`src/rtl/fifo_arbiter_pkg.sv`:
```
// Shared definitions for the FIFO-bank arbiter: sizes, state encoding, helpers.
package fifo_arbiter_pkg;

  localparam int unsigned NUM_PORTS = 4;
  localparam int unsigned NUM_FIFOS = 8;
  localparam int unsigned DEST_W    = 2;
  localparam int unsigned STATE_W   = 3;

  typedef enum logic [STATE_W-1:0] {
    ST_RESET  = 3'd0,
    ST_INIT   = 3'd1,
    ST_IDLE   = 3'd2,
    ST_ACTIVE = 3'd3,
    ST_ERROR  = 3'd4
  } state_e;

  // One-hot strobe for a port index.
  function automatic logic [NUM_PORTS-1:0] port_onehot(input logic [DEST_W-1:0] idx);
    port_onehot      = '0;
    port_onehot[idx] = 1'b1;
  endfunction

endpackage

```
`src/rtl/fifo_arbiter_if.sv`:
```
// Signals between the arbiter and the eight-FIFO bank (four inputs, four outputs).
interface fifo_arbiter_if
  import fifo_arbiter_pkg::*;
#(
  parameter int unsigned WORD_SIZE = 6,
  parameter int unsigned PTR_L     = 5
);

  logic [NUM_PORTS-1:0]           in_empty;
  logic [NUM_PORTS*WORD_SIZE-1:0] in_data;
  logic [NUM_PORTS-1:0]           out_almost_full;
  logic [NUM_FIFOS-1:0]           fifo_error;
  logic [NUM_PORTS-1:0]           in_rd;
  logic [NUM_PORTS-1:0]           out_wr;
  logic [WORD_SIZE-1:0]           out_data;
  logic [PTR_L-1:0]               full_threshold;
  logic [PTR_L-1:0]               empty_threshold;

  modport master (
    input  in_empty, in_data, out_almost_full, fifo_error,
    output in_rd, out_wr, out_data, full_threshold, empty_threshold
  );

  modport slave (
    output in_empty, in_data, out_almost_full, fifo_error,
    input  in_rd, out_wr, out_data, full_threshold, empty_threshold
  );

endinterface

```
`src/rtl/fifo_arbiter_rr_select.sv`:
```
// Rotate-priority encoder: first eligible port after last_grant, wrapping mod 4.
module fifo_arbiter_rr_select
  import fifo_arbiter_pkg::*;
(
  input  logic [NUM_PORTS-1:0] i_eligible,
  input  logic [DEST_W-1:0]    i_last_grant,
  output logic                 o_grant_valid,
  output logic [DEST_W-1:0]    o_grant_idx
);

  // Scan from farthest to nearest so the nearest eligible port wins.
  always_comb begin
    o_grant_valid = 1'b0;
    o_grant_idx   = '0;
    for (int k = NUM_PORTS; k >= 1; k--) begin
      if (i_eligible[DEST_W'(int'(i_last_grant) + k)]) begin
        o_grant_valid = 1'b1;
        o_grant_idx   = DEST_W'(int'(i_last_grant) + k);
      end
    end
  end

endmodule

```
`src/rtl/fifo_arbiter.sv`:
```
// FIFO bank controller: config FSM, round-robin input pop, registered output push.
module fifo_arbiter
  import fifo_arbiter_pkg::*;
#(
  parameter int unsigned WORD_SIZE = 6,
  parameter int unsigned PTR_L     = 5,
  parameter int unsigned DEF_FULL  = 3,
  parameter int unsigned DEF_EMPTY = 1
)(
  input  logic               clk,
  input  logic               reset_L,
  input  logic               init,
  input  logic [PTR_L-1:0]   full_threshold_in,
  input  logic [PTR_L-1:0]   empty_threshold_in,
  fifo_arbiter_if.master     bank,
  output logic [STATE_W-1:0] state,
  output logic               idle
);

  state_e                r_state;
  state_e                w_next_state;
  logic [DEST_W-1:0]     r_last_grant;
  logic [NUM_PORTS-1:0]  w_eligible;
  logic                  w_any_error;
  logic                  w_grant_valid;
  logic                  w_grant_en;
  logic [DEST_W-1:0]     w_grant_idx;
  logic [DEST_W-1:0]     w_grant_dest;
  logic [WORD_SIZE-1:0]  w_grant_word;

  assign w_any_error  = |bank.fifo_error;
  assign w_grant_word = bank.in_data[32'(w_grant_idx) * WORD_SIZE +: WORD_SIZE];
  assign w_grant_dest = w_grant_word[WORD_SIZE-1 -: DEST_W];
  assign state        = r_state;

  // A port may be served only if it has data and its destination can accept it.
  always_comb begin
    w_eligible = '0;
    for (int i = 0; i < NUM_PORTS; i++) begin
      w_eligible[i] = ~bank.in_empty[i] &
        ~bank.out_almost_full[bank.in_data[i*WORD_SIZE + WORD_SIZE - DEST_W +: DEST_W]];
    end
  end

  fifo_arbiter_rr_select u_rr_select (
    .i_eligible    (w_eligible),
    .i_last_grant  (r_last_grant),
    .o_grant_valid (w_grant_valid),
    .o_grant_idx   (w_grant_idx)
  );

  // Next-state and grant enable; an error in the same cycle kills the pop.
  always_comb begin
    w_next_state = r_state;
    w_grant_en   = 1'b0;
    case (r_state)
      ST_RESET:  w_next_state = ST_INIT;
      ST_INIT:   if (!init) w_next_state = ST_IDLE;
      ST_IDLE: begin
        if (w_any_error)          w_next_state = ST_ERROR;
        else if (init)            w_next_state = ST_INIT;
        else if (!(&bank.in_empty)) w_next_state = ST_ACTIVE;
      end
      ST_ACTIVE: begin
        if (w_any_error) begin
          w_next_state = ST_ERROR;
        end else begin
          w_grant_en = w_grant_valid;
          if (init)                 w_next_state = ST_INIT;
          else if (&bank.in_empty)  w_next_state = ST_IDLE;
        end
      end
      ST_ERROR:  w_next_state = ST_ERROR;
      default:   w_next_state = ST_RESET;
    endcase
  end

  // Pop strobe is combinational so the FWFT head is consumed in the grant cycle.
  always_comb begin
    bank.in_rd = '0;
    if (w_grant_en) bank.in_rd = port_onehot(w_grant_idx);
  end

  // State, idle flag and round-robin pointer.
  always_ff @(posedge clk or negedge reset_L) begin
    if (!reset_L) begin
      r_state      <= ST_RESET;
      idle         <= 1'b0;
      r_last_grant <= DEST_W'(NUM_PORTS - 1);
    end else begin
      r_state <= w_next_state;
      idle    <= (w_next_state == ST_IDLE);
      if (w_grant_en) r_last_grant <= w_grant_idx;
    end
  end

  // Output push one cycle after the pop; data holds when nothing is written.
  always_ff @(posedge clk or negedge reset_L) begin
    if (!reset_L) begin
      bank.out_wr   <= '0;
      bank.out_data <= '0;
    end else if (w_grant_en) begin
      bank.out_wr   <= port_onehot(w_grant_dest);
      bank.out_data <= w_grant_word;
    end else begin
      bank.out_wr   <= '0;
    end
  end

  // Thresholds track the config inputs while in INIT.
  always_ff @(posedge clk or negedge reset_L) begin
    if (!reset_L) begin
      bank.full_threshold  <= PTR_L'(DEF_FULL);
      bank.empty_threshold <= PTR_L'(DEF_EMPTY);
    end else if (r_state == ST_INIT) begin
      bank.full_threshold  <= full_threshold_in;
      bank.empty_threshold <= empty_threshold_in;
    end
  end

endmodule

```
`src/flat_wrapper.sv`:
```
// flat-port wrapper written by rule: the top's interface ports become plain ports
module fifo_arbiter_flat import fifo_arbiter_pkg::*;
#(
  parameter int unsigned WORD_SIZE = 6,
  parameter int unsigned PTR_L     = 5,
  parameter int unsigned DEF_FULL  = 3,
  parameter int unsigned DEF_EMPTY = 1
)
  (clk, reset_L, init, full_threshold_in, empty_threshold_in, state, idle, bank_in_empty, bank_in_data, bank_out_almost_full, bank_fifo_error, bank_in_rd, bank_out_wr, bank_out_data, bank_full_threshold, bank_empty_threshold);
  fifo_arbiter_if #(.WORD_SIZE(WORD_SIZE), .PTR_L(PTR_L)) bank_i ();
  input  logic clk;
  input  logic reset_L;
  input  logic init;
  input  logic [PTR_L-1:0] full_threshold_in;
  input  logic [PTR_L-1:0] empty_threshold_in;
  output logic [STATE_W-1:0] state;
  output logic idle;
  input wire logic [$bits(bank_i.in_empty)-1:0] bank_in_empty;
  input wire logic [$bits(bank_i.in_data)-1:0] bank_in_data;
  input wire logic [$bits(bank_i.out_almost_full)-1:0] bank_out_almost_full;
  input wire logic [$bits(bank_i.fifo_error)-1:0] bank_fifo_error;
  output wire logic [$bits(bank_i.in_rd)-1:0] bank_in_rd;
  output wire logic [$bits(bank_i.out_wr)-1:0] bank_out_wr;
  output wire logic [$bits(bank_i.out_data)-1:0] bank_out_data;
  output wire logic [$bits(bank_i.full_threshold)-1:0] bank_full_threshold;
  output wire logic [$bits(bank_i.empty_threshold)-1:0] bank_empty_threshold;
  assign bank_i.in_empty = bank_in_empty;
  assign bank_i.in_data = bank_in_data;
  assign bank_i.out_almost_full = bank_out_almost_full;
  assign bank_i.fifo_error = bank_fifo_error;
  assign bank_in_rd = bank_i.in_rd;
  assign bank_out_wr = bank_i.out_wr;
  assign bank_out_data = bank_i.out_data;
  assign bank_full_threshold = bank_i.full_threshold;
  assign bank_empty_threshold = bank_i.empty_threshold;
  fifo_arbiter #(.WORD_SIZE(WORD_SIZE), .PTR_L(PTR_L), .DEF_FULL(DEF_FULL), .DEF_EMPTY(DEF_EMPTY)) u_core (.clk(clk), .reset_L(reset_L), .init(init), .full_threshold_in(full_threshold_in), .empty_threshold_in(empty_threshold_in), .bank(bank_i), .state(state), .idle(idle));
endmodule
```
`config.mk`:
```
export PLATFORM = ihp-sg13g2
export DESIGN_NAME = fifo_arbiter_flat
export DESIGN_NICKNAME = d
export VERILOG_FILES = /design/src/rtl/fifo_arbiter_pkg.sv /design/src/rtl/fifo_arbiter_if.sv /design/src/rtl/fifo_arbiter_rr_select.sv /design/src/rtl/fifo_arbiter.sv /design/src/flat_wrapper.sv
export SDC_FILE = /design/constraint.sdc
export NUM_CORES = 1
export LEC_CHECK = 0
export CAP_MARGIN = 40
export CELL_PAD_IN_SITES_DETAIL_PLACEMENT = 0
export CELL_PAD_IN_SITES_GLOBAL_PLACEMENT = 1
export CORE_ASPECT_RATIO = 0.75
export CORE_MARGIN = 22
export CORE_UTILIZATION = 48
export CTS_CLUSTER_SIZE = 7
export DETAILED_ROUTE_END_ITERATION = 8
export DONT_BUFFER_PORTS = 1
export PLACE_DENSITY_LB_ADDON = 0.1
export SLEW_MARGIN = 10
export SYNTH_ARGS = -nofsm -noshare
export SYNTH_HDL_FRONTEND = slang
export SYNTH_HIERARCHICAL = 1
export SYNTH_SLANG_ARGS = --single-unit
export TNS_END_PERCENT = 1
```
`constraint.sdc`:
```
create_clock -name clk -period 3 [get_ports clk]
set_clock_uncertainty 0.05 [all_clocks]
set_input_delay 0.9 -clock clk [delete_from_list [all_inputs] [get_ports clk]]
set_output_delay 0.9 -clock clk [all_outputs]
set_load 0.05 [all_outputs]
```
`ihp-sg13g2_excerpts/config.mk`:
```
# Excerpt of ihp-sg13g2/config.mk
# A value set with ?= is a default, which the design's own settings replace.
export DONT_USE_CELLS += \
sg13g2_lgcp_1 \
sg13g2_sighold \
sg13g2_slgcp_1 \
sg13g2_dfrbp_2
export IO_PLACER_V ?= Metal2
export IO_PLACER_H ?= Metal3
export CORE_MARGIN ?= 17.5
export PLACE_DENSITY ?= 0.65
export MIN_ROUTING_LAYER    ?= Metal2
export MAX_ROUTING_LAYER    ?= Metal5
```
`ihp-sg13g2_excerpts/tech.lef`:
```
# Excerpt of ihp-sg13g2/lef/sg13g2_tech.lef
LAYER Metal2
  TYPE ROUTING ;
  DIRECTION VERTICAL ;
  PITCH 0.48 ;
  WIDTH 0.20 ;
END Metal2
LAYER Metal3
  TYPE ROUTING ;
  DIRECTION HORIZONTAL ;
  PITCH 0.42 ;
  WIDTH 0.20 ;
END Metal3
LAYER Metal4
  TYPE ROUTING ;
  DIRECTION VERTICAL ;
  PITCH 0.48 ;
  WIDTH 0.20 ;
END Metal4
LAYER Metal5
  TYPE ROUTING ;
  DIRECTION HORIZONTAL ;
  PITCH 0.42 ;
  WIDTH 0.20 ;
END Metal5
# Excerpt of ihp-sg13g2/lef/sg13g2_stdcell.lef
SITE CoreSite
  CLASS CORE ;
  SIZE 0.48 BY 3.78 ;
END CoreSite
```
`ihp-sg13g2_excerpts/setRC.tcl`:
```
# Excerpt of ihp-sg13g2/setRC.tcl
# kohm/um and pF/um, for estimates until the routed wires are extracted.
set_layer_rc -layer Metal2 -resistance 2.53519E-03 -capacitance 1.69121E-04
set_layer_rc -layer Metal3 -resistance 1.54329E-03 -capacitance 1.82832E-04
set_layer_rc -layer Metal4 -resistance 6.31424E-04 -capacitance 1.66454E-04
set_layer_rc -layer Metal5 -resistance 6.84051E-04 -capacitance 8.57431E-05
set_wire_rc -signal -resistance 2.07259E-03 -capacitance 1.73072E-04
set_wire_rc -clock -resistance 2.48603E-03 -capacitance 1.44812E-04
```
`ihp-sg13g2_excerpts/cells.lib`:
```
/* An excerpt, not the whole library; the values are those that the flow read. It holds, for a
   selection of cell families, the type with the most total area after synthesis. It also covers
   part of the worst setup path after layout. Some of that path's arcs have their delay table, with
   only the index points near the path's slews and loads. Of an arc's conditions, only those that
   set its delay on the path are kept. Other cells, attributes and tables are omitted. */
/* ihp-sg13g2/lib/sg13g2_stdcell_typ_1p20V_25C.lib */
library (sg13g2_stdcell_typ_1p20V_25C) {
  delay_model : table_lookup;
  capacitive_load_unit (1,pf);
  leakage_power_unit : "1pW";
  time_unit : "1ns";
  voltage_unit : "1V";
  input_threshold_pct_fall : 50;
  input_threshold_pct_rise : 50;
  nom_temperature : 25;
  nom_voltage : 1.2;
  output_threshold_pct_fall : 50;
  output_threshold_pct_rise : 50;
  slew_lower_threshold_pct_fall : 20;
  slew_lower_threshold_pct_rise : 20;
  slew_upper_threshold_pct_fall : 80;
  slew_upper_threshold_pct_rise : 80;
  operating_conditions (sg13g2_stdcell_typ_1p20V_25C) {
    process : 1;
    temperature : 25;
    voltage : 1.2;
  }
  lu_table_template (TIMING_DELAY_7x7ds1) {
    variable_1 : input_net_transition;
    variable_2 : total_output_net_capacitance;
  }
  cell (sg13g2_and2_1) {
    area : 9.072;
    pin (X) {
      direction : "output";
      function : "(A*B)";
      timing () {
        related_pin : "B";
        timing_sense : positive_unate;
        timing_type : combinational;
        cell_rise (TIMING_DELAY_7x7ds1) {
          index_1 ("0.0186, 0.0966");
          index_2 ("0.001, 0.0234, 0.039");
          values ( \
            "0.0708644, 0.139707, 0.183297", \
            "0.101782, 0.171414, 0.21506" \
          );
        }
      }
    }
    pin (A) {
      direction : "input";
      capacitance : 0.00254256;
    }
    pin (B) {
      direction : "input";
      capacitance : 0.00253612;
    }
  }
  cell (sg13g2_buf_4) {
    area : 14.5152;
    pin (X) {
      direction : "output";
      function : "A";
      timing () {
        related_pin : "A";
        timing_sense : positive_unate;
        timing_type : combinational;
        cell_rise (TIMING_DELAY_7x7ds1) {
          index_1 ("0.0186, 0.0966, 0.174, 0.3294");
          index_2 ("0.001, 0.0936");
          values ( \
            "0.0708627, 0.146472", \
            "0.112562, 0.189354", \
            "0.142069, 0.221334", \
            "0.186016, 0.270647" \
          );
        }
      }
    }
    pin (A) {
      direction : "input";
      capacitance : 0.00370215;
    }
  }
  cell (sg13g2_dfrbpq_1) {
    area : 48.9888;
    cell_leakage_power : 510.516;
    pin (Q) {
      direction : "output";
      function : "IQ";
    }
    pin (CLK) {
      direction : "input";
      capacitance : 0.00276968;
    }
    pin (D) {
      direction : "input";
      capacitance : 0.00141962;
    }
    pin (RESET_B) {
      direction : "input";
      capacitance : 0.00508666;
    }
    ff (IQ,IQN) {
      clear : "RESET_B'";
      clocked_on : "CLK";
      next_state : "D";
    }
  }
  cell (sg13g2_inv_1) {
    area : 5.4432;
    cell_leakage_power : 63.0032;
    pin (Y) {
      direction : "output";
      function : "!(A)";
    }
    pin (A) {
      direction : "input";
      capacitance : 0.00286745;
    }
  }
  cell (sg13g2_mux4_1) {
    area : 38.1024;
    cell_leakage_power : 464.975;
    pin (X) {
      direction : "output";
      function : "(A0*(!S0*!S1))+(A1*(S0*!S1))+(A2*(!S0*S1))+(A3*(S0*S1))";
      timing () {
        related_pin : "S0";
        timing_sense : negative_unate;
        timing_type : combinational;
        when : "(A2 * !A3 * S1)";
        cell_fall (TIMING_DELAY_7x7ds1) {
          index_1 ("0.0186, 0.0966, 0.174");
          index_2 ("0.001, 0.0234");
          values ( \
            "0.194835, 0.275779", \
            "0.234428, 0.315231", \
            "0.259685, 0.3404" \
          );
        }
      }
    }
    pin (A0) {
      direction : "input";
      capacitance : 0.0027824;
    }
    pin (A1) {
      direction : "input";
      capacitance : 0.00275974;
    }
    pin (A2) {
      direction : "input";
      capacitance : 0.00278105;
    }
    pin (A3) {
      direction : "input";
      capacitance : 0.00284281;
    }
    pin (S0) {
      direction : "input";
      capacitance : 0.00824878;
    }
    pin (S1) {
      direction : "input";
      capacitance : 0.00501805;
    }
  }
  cell (sg13g2_nand4_1) {
    area : 10.8864;
    pin (Y) {
      direction : "output";
      function : "!(A*B*C*D)";
      timing () {
        related_pin : "D";
        timing_sense : negative_unate;
        timing_type : combinational;
        cell_fall (TIMING_DELAY_7x7ds1) {
          index_1 ("0.0186, 0.0966");
          index_2 ("0.001, 0.0234");
          values ( \
            "0.0829563, 0.26089", \
            "0.108794, 0.289985" \
          );
        }
      }
    }
    pin (A) {
      direction : "input";
      capacitance : 0.00287103;
    }
    pin (B) {
      direction : "input";
      capacitance : 0.00301034;
    }
    pin (C) {
      direction : "input";
      capacitance : 0.00302907;
    }
    pin (D) {
      direction : "input";
      capacitance : 0.00299934;
    }
  }
  cell (sg13g2_nor2_1) {
    area : 7.2576;
    pin (Y) {
      direction : "output";
      function : "!(A+B)";
      timing () {
        related_pin : "B";
        timing_sense : negative_unate;
        timing_type : combinational;
        cell_rise (TIMING_DELAY_7x7ds1) {
          index_1 ("0.0186, 0.0966");
          index_2 ("0.001, 0.0234");
          values ( \
            "0.0354437, 0.167884", \
            "0.0583183, 0.203188" \
          );
        }
      }
    }
    pin (A) {
      direction : "input";
      capacitance : 0.00304068;
    }
    pin (B) {
      direction : "input";
      capacitance : 0.00291906;
    }
  }
  cell (sg13g2_nor3_1) {
    area : 9.072;
    cell_leakage_power : 95.0841;
    pin (Y) {
      direction : "output";
      function : "!(A+B+C)";
    }
    pin (A) {
      direction : "input";
      capacitance : 0.00301098;
    }
    pin (B) {
      direction : "input";
      capacitance : 0.00302226;
    }
    pin (C) {
      direction : "input";
      capacitance : 0.00289876;
    }
  }
  cell (sg13g2_o21ai_1) {
    area : 9.072;
    cell_leakage_power : 126.64;
    pin (Y) {
      direction : "output";
      function : "!((A1+A2)*B1)";
    }
    pin (A1) {
      direction : "input";
      capacitance : 0.00337155;
    }
    pin (A2) {
      direction : "input";
      capacitance : 0.0033406;
    }
    pin (B1) {
      direction : "input";
      capacitance : 0.00320963;
    }
  }
}
```
Word-level counts from Yosys, hierarchy flattened
Index checks and enable logic that the tools add are counted.
{"block": "classes", "bitwise": 12, "n_shift": 1, "addsub": 4, "reduce_logical": 5, "multipliers": 1, "mux": 44, "eq_ne": 5, "n_lt_le_gt_ge": 12}
{"op": "variable part select 24 x 6 -> 6 bit", "n": 1}
{"op": "2-to-1 mux 3 bit", "n": 7}
{"op": "2-to-1 mux 1 bit", "n": 20}
{"op": "< comparator 2 x 3 -> 1 bit (second input constant)", "n": 6}
{"op": "binary-select mux 1 bit (select 2 bit)", "n": 8}
{"op": "< comparator 2 x 4 -> 1 bit (second input constant)", "n": 4}
{"op": "case mux 3 bit (5 select lines)", "n": 1}
{"op": "== test 3 x 2 -> 1 bit (second input constant)", "n": 3}
{"op": "2-to-1 mux 2 bit", "n": 4}
{"op": "2-to-1 mux 4 bit", "n": 2}
{"op": "NOT 1 bit", "n": 8}
{"op": "OR reduction 8 bit", "n": 1}
{"op": "adder 2 x 1 -> 2 bit (second input constant)", "n": 2}
{"op": "adder 2 bit (second input constant)", "n": 2}
{"op": "bitwise AND 1 bit", "n": 4}
{"op": "demux 1 bit (select 2 bit)", "n": 2}
{"op": "greater-or-equal comparator 2 x 1 -> 1 bit (second input constant)", "n": 2}
{"op": "multiplier 2 x 2 -> 4 bit (second input constant)", "n": 1}
{"op": "AND reduction 4 bit", "n": 1}
{"op": "== test 3 x 1 -> 1 bit (second input constant)", "n": 1}
{"op": "== test 3 bit (second input constant)", "n": 1}
{"op": "zero test 3 bit", "n": 1}
{"op": "logical AND 1 bit", "n": 2}
{"block": "totals", "inputBits": 53, "output_inout_bits": 28, "regBits": 26, "word_cells": 91}

Depth between registers and ports, before layout
{"block": "logic_depth", "word_depth": 18, "ltp_mapped": 9, "ltp_nobuf": 8}

Hierarchy
Netlist, hierarchy kept.
{"mod": "fifo_arbiter", "cells_per_inst": 104, "area_per_inst_um2": 2454.9, "n_inst": 1, "seq_area_each_um2": 1273.7}
{"mod": "fifo_arbiter_rr_select", "cells_per_inst": 15, "area_per_inst_um2": 141.5, "n_inst": 1, "seq_area_each_um2": 0.0}

Worst setup path before layout
No wires, ideal clock.
{"block": "synth_timing", "path_kind": "input -> output", "startpoint": "input bank_in_data[22]", "endpoint": "output bank_in_rd[1]", "path_stages": 8, "n_path_buf": 1, "arrival_ns": 2.281, "path_slack_ns": -0.231, "path_cell_list": "mux4_1 -> nor2_1 -> nor2b_1 -> a21oi_1 -> o21ai_1 -> buf_1 -> inv_1 -> nor3_1"}
{"block": "synth_between", "elab_chain_cells": 16, "word_cells_on_any_way": 32}
{"item": "start, declared", "line": "flat_wrapper.sv:19", "text": "input wire logic [$bits(bank_i.in_data)-1:0] bank_in_data;"}
{"item": "binary-select mux 1 bit (select 2 bit) (*)", "line": "fifo_arbiter.sv:41", "text": "~bank.out_almost_full[bank.in_data[i*WORD_SIZE + WORD_SIZE - DEST_W +: DEST_W]];"}
{"item": "2-to-1 mux 1 bit (implied by the code) (*)", "line": "fifo_arbiter.sv:41"}
{"item": "NOT 1 bit (*)", "line": "fifo_arbiter.sv:41"}
{"item": "bitwise AND 1 bit (*)", "line": "fifo_arbiter.sv:40", "text": "w_eligible[i] = ~bank.in_empty[i] &"}
{"item": "via u_core.w_eligible[3]", "line": "fifo_arbiter.sv:23", "text": "logic [NUM_PORTS-1:0] w_eligible;"}
{"item": "binary-select mux 1 bit (select 2 bit)", "line": "fifo_arbiter_rr_select.sv:16", "text": "if (i_eligible[DEST_W'(int'(i_last_grant) + k)]) begin"}
{"item": "2-to-1 mux 1 bit (implied by the code) (2 in a row)", "line": "fifo_arbiter_rr_select.sv:16"}
{"item": "2-to-1 mux 2 bit (3 in a row)", "line": "fifo_arbiter_rr_select.sv:16"}
{"item": "2-to-1 mux 2 bit (*)", "line": "fifo_arbiter_rr_select.sv:16"}
{"item": "via u_core.w_grant_idx[0]", "line": "fifo_arbiter.sv:27", "text": "logic [DEST_W-1:0] w_grant_idx;"}
{"item": "< comparator 2 x 3 -> 1 bit (implied by the code) or greater-or-equal comparator 2 x 1 -> 1 bit (tied branches)", "line": "fifo_arbiter_pkg.sv:20", "text": "port_onehot[idx] = 1'b1;"}
{"item": "logical AND 1 bit (implied by the code)", "line": "fifo_arbiter_pkg.sv:20"}
{"item": "2-to-1 mux 1 bit (implied by the code)", "line": "fifo_arbiter_pkg.sv:20"}
{"item": "demux 1 bit (select 2 bit) (*)", "line": "fifo_arbiter_pkg.sv:20"}
{"item": "2-to-1 mux 4 bit (*)", "line": "fifo_arbiter.sv:81", "text": "if (w_grant_en) bank.in_rd = port_onehot(w_grant_idx);"}
{"item": "end, declared", "line": "flat_wrapper.sv:22", "text": "output wire logic [$bits(bank_i.in_rd)-1:0] bank_in_rd;"}
Mark *: on every way through the listed nets, which the timed path passes. The rest lies on a longest branch. The select of a mux whose other input is x is not followed.

Worst setup path after layout
{"block": "layout_timing", "startpoint": "input bank_in_data[4]", "endpoint": "output bank_in_rd[0]"}
{"block": "layout_between", "word_cells_on_any_way": 32}
{"item": "binary-select mux 1 bit (select 2 bit) (*)", "line": "fifo_arbiter.sv:41"}
{"item": "2-to-1 mux 1 bit (implied by the code) (*)", "line": "fifo_arbiter.sv:41"}
{"item": "NOT 1 bit (*)", "line": "fifo_arbiter.sv:41"}
{"item": "bitwise AND 1 bit (*)", "line": "fifo_arbiter.sv:40"}
{"item": "via u_core.w_eligible[0]", "line": "fifo_arbiter.sv:23"}
{"item": "binary-select mux 1 bit (select 2 bit)", "line": "fifo_arbiter_rr_select.sv:16"}
{"item": "2-to-1 mux 1 bit (implied by the code) (2 in a row)", "line": "fifo_arbiter_rr_select.sv:16"}
{"item": "2-to-1 mux 1 bit (3 in a row)", "line": "fifo_arbiter_rr_select.sv:16"}
{"item": "2-to-1 mux 1 bit (*)", "line": "fifo_arbiter_rr_select.sv:16"}
{"item": "via u_core.w_grant_valid", "line": "fifo_arbiter.sv:25", "text": "logic w_grant_valid;"}
{"item": "2-to-1 mux 1 bit (*)", "line": "fifo_arbiter.sv:65", "text": "if (w_any_error) begin"}
{"item": "2-to-1 mux 1 bit (*)", "line": "fifo_arbiter.sv:56", "text": "case (r_state)"}
{"item": "2-to-1 mux 4 bit (*)", "line": "fifo_arbiter.sv:81"}
Marked as above.

Cells and area after synthesis, for the excerpt's cell types
{"lib_cell": "dfrbpq_1", "n": 26, "area_um2": 1273.7}
{"lib_cell": "mux4_1", "n": 10, "area_um2": 381.0}
{"lib_cell": "nor3_1", "n": 9, "area_um2": 81.6}
{"lib_cell": "inv_1", "n": 13, "area_um2": 70.8}
{"lib_cell": "o21ai_1", "n": 7, "area_um2": 63.5}
{"lib_cell": "nor2_1", "n": 5, "area_um2": 36.3}
{"lib_cell": "nand4_1", "n": 2, "area_um2": 21.8}
{"lib_cell": "buf_4", "n": 1, "area_um2": 14.5}
{"lib_cell": "and2_1", "n": 1, "area_um2": 9.1}
{"lib_cell": "types not in the excerpt (17)", "n": 45, "area_um2": 644.1}
{"lib_cell": "all cells", "n": 119, "area_um2": 2596.4}

Worst setup path after layout, arc by arc
With extracted wires. A load is pins plus wire; the timer also models wire resistance, so a delay can differ from the table's value at that load.
{"block": "layout_path_start", "path_kind": "input -> output", "port_arrival_ns": 0.9000}
{"lib_cell": "mux4_1", "arc": "S0->X", "edge_in_out": "rise->fall", "input_wire_delay_ns": 0.0002, "input_transition_ns": 0.0003, "fanout": 1, "load_pF": 0.0042, "cell_delay_ns": 0.1972, "out_arrival_ns": 1.0974}
{"lib_cell": "nor2_1", "arc": "B->Y", "edge_in_out": "fall->rise", "input_wire_delay_ns": 0.0000, "input_transition_ns": 0.0414, "fanout": 3, "load_pF": 0.0152, "cell_delay_ns": 0.1286, "out_arrival_ns": 1.2260}
{"lib_cell": "or4_1", "arc": "B->X", "edge_in_out": "rise->rise", "input_wire_delay_ns": 0.0002, "input_transition_ns": 0.1413, "fanout": 1, "load_pF": 0.0041, "cell_delay_ns": 0.1341, "out_arrival_ns": 1.3602}
{"lib_cell": "and2_1", "arc": "B->X", "edge_in_out": "rise->rise", "input_wire_delay_ns": 0.0000, "input_transition_ns": 0.0322, "fanout": 1, "load_pF": 0.0047, "cell_delay_ns": 0.0877, "out_arrival_ns": 1.4479}
{"lib_cell": "nand4_1", "arc": "D->Y", "edge_in_out": "rise->fall", "input_wire_delay_ns": 0.0000, "input_transition_ns": 0.0415, "fanout": 1, "load_pF": 0.0038, "cell_delay_ns": 0.1125, "out_arrival_ns": 1.5605}
{"lib_cell": "buf_2", "arc": "A->X", "edge_in_out": "fall->fall", "input_wire_delay_ns": 0.0000, "input_transition_ns": 0.1038, "fanout": 7, "load_pF": 0.0415, "cell_delay_ns": 0.1547, "out_arrival_ns": 1.7153}
{"lib_cell": "nor3_1", "arc": "C->Y", "edge_in_out": "fall->rise", "input_wire_delay_ns": 0.0008, "input_transition_ns": 0.0770, "fanout": 1, "load_pF": 0.0047, "cell_delay_ns": 0.1072, "out_arrival_ns": 1.8232}
{"lib_cell": "buf_4", "arc": "A->X", "edge_in_out": "rise->rise", "input_wire_delay_ns": 0.0000, "input_transition_ns": 0.1027, "fanout": 1, "load_pF": 0.0537, "cell_delay_ns": 0.1582, "out_arrival_ns": 1.9814}
{"block": "layout_path_end", "arrival_ns": 1.9823, "required_time_ns": 2.0500, "path_slack_ns": 0.0677}

==> run summary <==
status: finished clean
H-tree levels: 2
Tmin final: 2.93 ns
power per cell area: 398 nW/um2
#FFs+latches synth: 26
Synth top area share: 49.1%
largest net degree at the start of global routing: 27
row count: 16
Worst Setup Start Kind: input port
port bufs: 0
top fanout value on the critical path: 7
Max-cap violations: 0
layout cell share with drive strength beyond 1: 20.6%
drt via density: 7.33
Bufs and invs on worst path: 2
CP Capture Point: bank_in_rd[0]
TAP cells: 0
cell area after layout: 2770 um2
# Post-CTS Setup Buffers: 0
Post-Route WL: 5310 um
FMAX: 0.341 GHz
sequential area share after synthesis: 49.1%
Fill cells: 280
CP max stage cell: mux4_1
# nets final: 184
Synth cell types: 26
Mapped Nets: 172
Cells after Synth: 119
crit path kind: input port to output port
R2R Path End: u_core/bank.out_data[4]
leading post-synthesis cells by cell area: dfrbpq_1, mux4_1, mux2_1
Comb pwr share: 19.6%
leading area contributor after synthesis: dfrbpq_1
Finished Core Util: 54.2%
all-layer global routing usage: 5.32%
CP delay by family, top: simple AND/OR/NAND/NOR gates
Reg power frac: 68.1%
1st-pass router iterations: 4
Max clock buf depth: 2
leakage power: 162 nW
final setup fails: 0
Slew Limit Fails: 0
max-fanout violation count: 0
unrepaired setup endpoints after global routing: no
Least-Margin Pin Slew: 0.366 ns
CTS tree: built
Die Width: 129 um
VDD IR max: 1720 uV
Worst Setup End Kind: output port
Power Total: 1.10 mW
Root Buffer: buf_4
r2r setup slk: 1.46 ns
period utilization: 97.7%
n_diodes: 0
P_int: 762 uW
final hold vios: 0
Hold Crit Start: u_core/bank.full_threshold[1]
first-pass GRT wire length: 7680 um
grt total ovfl: 0
Worst Path Required: 2.05 ns
io pins: 81
Final Wtd Congestion: 0.661
Die Height: 108 um
Fin Setup TNS: 0 ns
worst-skew pair later-pin latency: 0.20 ns
DP HPWL: 4470 um
Net Switching: 340 uW
Num CTS Buffers: 5
clk sinks: 26
clock transition at the registers of the reported paths: 0.05 ns
R2R depth: 6
DR vias: 960
Starting Density: 50.8%
Sw Share: 30.8%
Clk pwr share: 12.2%
WP depth: 8
CP Cell Sequence: mux4_1 -> nor2_1 -> or4_1 -> and2_1 -> nand4_1 -> buf_2 -> nor3_1 -> buf_4
commonest non-fill, non-tap cell in the layout: dfrbpq_1
vias in the first global route: 1055
Critical path origin: bank_in_data[4]
total number of yosys warnings: 5
DRC: 0
Placed Area: 2670 um2
initial antenna violation count: 0
die area: 13900 um2
Layout area overhead: 6.64%
drt wl/cell: 40.5 um
CP max stage delay: 0.20 ns
most frequent cells in the layout: dfrbpq_1, inv_1, mux4_1, mux2_1
R2R Path Start: u_core/state[1]
Post-Syn Area: 2600 um2
Rel. slew slack: 85.4%
Worst EP arrival: 1.98 ns
Hold Path Class: flop to flop
core area: 5110 um2
DR iter-0 viols: 55
Routed Antenna Nets: 0
syn_area_per_cell: 21.8 um2
## routing by layer
layer / part of all wire, % / GRT usage (%) / vias to the layer above / wire length, um
Metal1: - / - / 492 / -
Metal2: 44 / 11.3 / 460 / 2340
Metal3: 56 / 10.1 / 8 / 2950
Metal4: 0.21 / 0 / 0 / 11
Metal5: 0 / 0 / - / 0
## Yosys cell counts
master / count
a21o_1: 2
a21oi_1: 6
a221oi_1: 1
a22oi_1: 1
and2_1: 1
and4_1: 1
buf_1: 1
buf_16: 1
buf_2: 1
buf_4: 1
dfrbpq_1: 26
inv_1: 13
mux2_1: 10
mux2_2: 6
mux4_1: 10
nand2_1: 4
nand2b_1: 2
nand3_1: 1
nand4_1: 2
nor2_1: 5
nor2_2: 1
nor2b_1: 4
nor3_1: 9
nor4_2: 2
o21ai_1: 7
or4_1: 1
## tightest hold or removal path: cells and delay by family, from the launching register on
family / cells / cell delay (ns)
DFF: 1 / 0.18
AOI/OAI and AO/OA: 2 / 0.08
## flip-flops by register name, summed over array words and instances, names as in the netlist
name	count
u_core/bank.out_data	6
u_core/bank.empty_threshold	5
u_core/bank.full_threshold	5
u_core/bank.out_wr	4
u_core/state	3
u_core/r_last_grant	2
u_core/idle	1
## power groups by stage
stage                     logic, mW  clock network [mW]  registers (mW)
after CTS                     0.216               0.140           0.755
final                         0.216               0.135           0.751
after global placement        0.212                   0           0.762
after global routing          0.234               0.153           0.760
after floorplan               0.188                   0           0.740
after detailed placement      0.214                   0           0.761
## through the flow
stage                     hold slack [ns]  setup slack (ns)  std cells
after floorplan                     0.220            -0.167        119
after global placement              0.231            0.0882        124
after detailed placement            0.234            0.0692        124
after CTS                           0.248            0.0590        131
after global routing                0.274           0.00586        131
final                               0.248            0.0677        131
## layout make-up
class / count / area, um2 / share of cell area (%)
inverters: 13 / 70.8 / 2.56
multi-input cells: 76 / 1210 / 43.6
flip-flops and latches: 26 / 1270 / 46.0
clock buffers: 5 / 72.6 / 2.62
clock inverters: 2 / 10.9 / 0.393
repair buffers: 9 / 132 / 4.78
## how the worst min path moves through the flow
stage,endpoint,slack (ns),depth (start not counted)
6_report,u_core/bank.full_threshold[1],0.25,2
5_1_grt,u_core/bank.empty_threshold[0],0.27,2
4_1_cts,u_core/bank.empty_threshold[0],0.25,2
3_5_place_dp,u_core/bank.empty_threshold[0],0.23,2
3_3_place_gp,u_core/bank.empty_threshold[0],0.23,2
2_1_floorplan,u_core/bank.empty_threshold[0],0.22,2
## logic make-up (layout without fill, tap and decap cells)
logic type / count (synthesis) / count (layout) / share of synthesized area, %
flops: 26 / 26 / 49.1
buf+inv: 17 / 29 / 5.66
mux: 26 / 26 / 26.3
simple gates: 33 / 33 / 12.5
compound gates: 17 / 17 / 6.50
## repair_timing
| item | 4_1_cts | 5_1_grt |
|---|---|---|
| hold buffers | 0 | 0 |
| gates resized for setup | 0 | 4 |
| endpoints found under the setup margin | 0 | 4 |
Note: power is estimated with default switching activity, not from simulation.
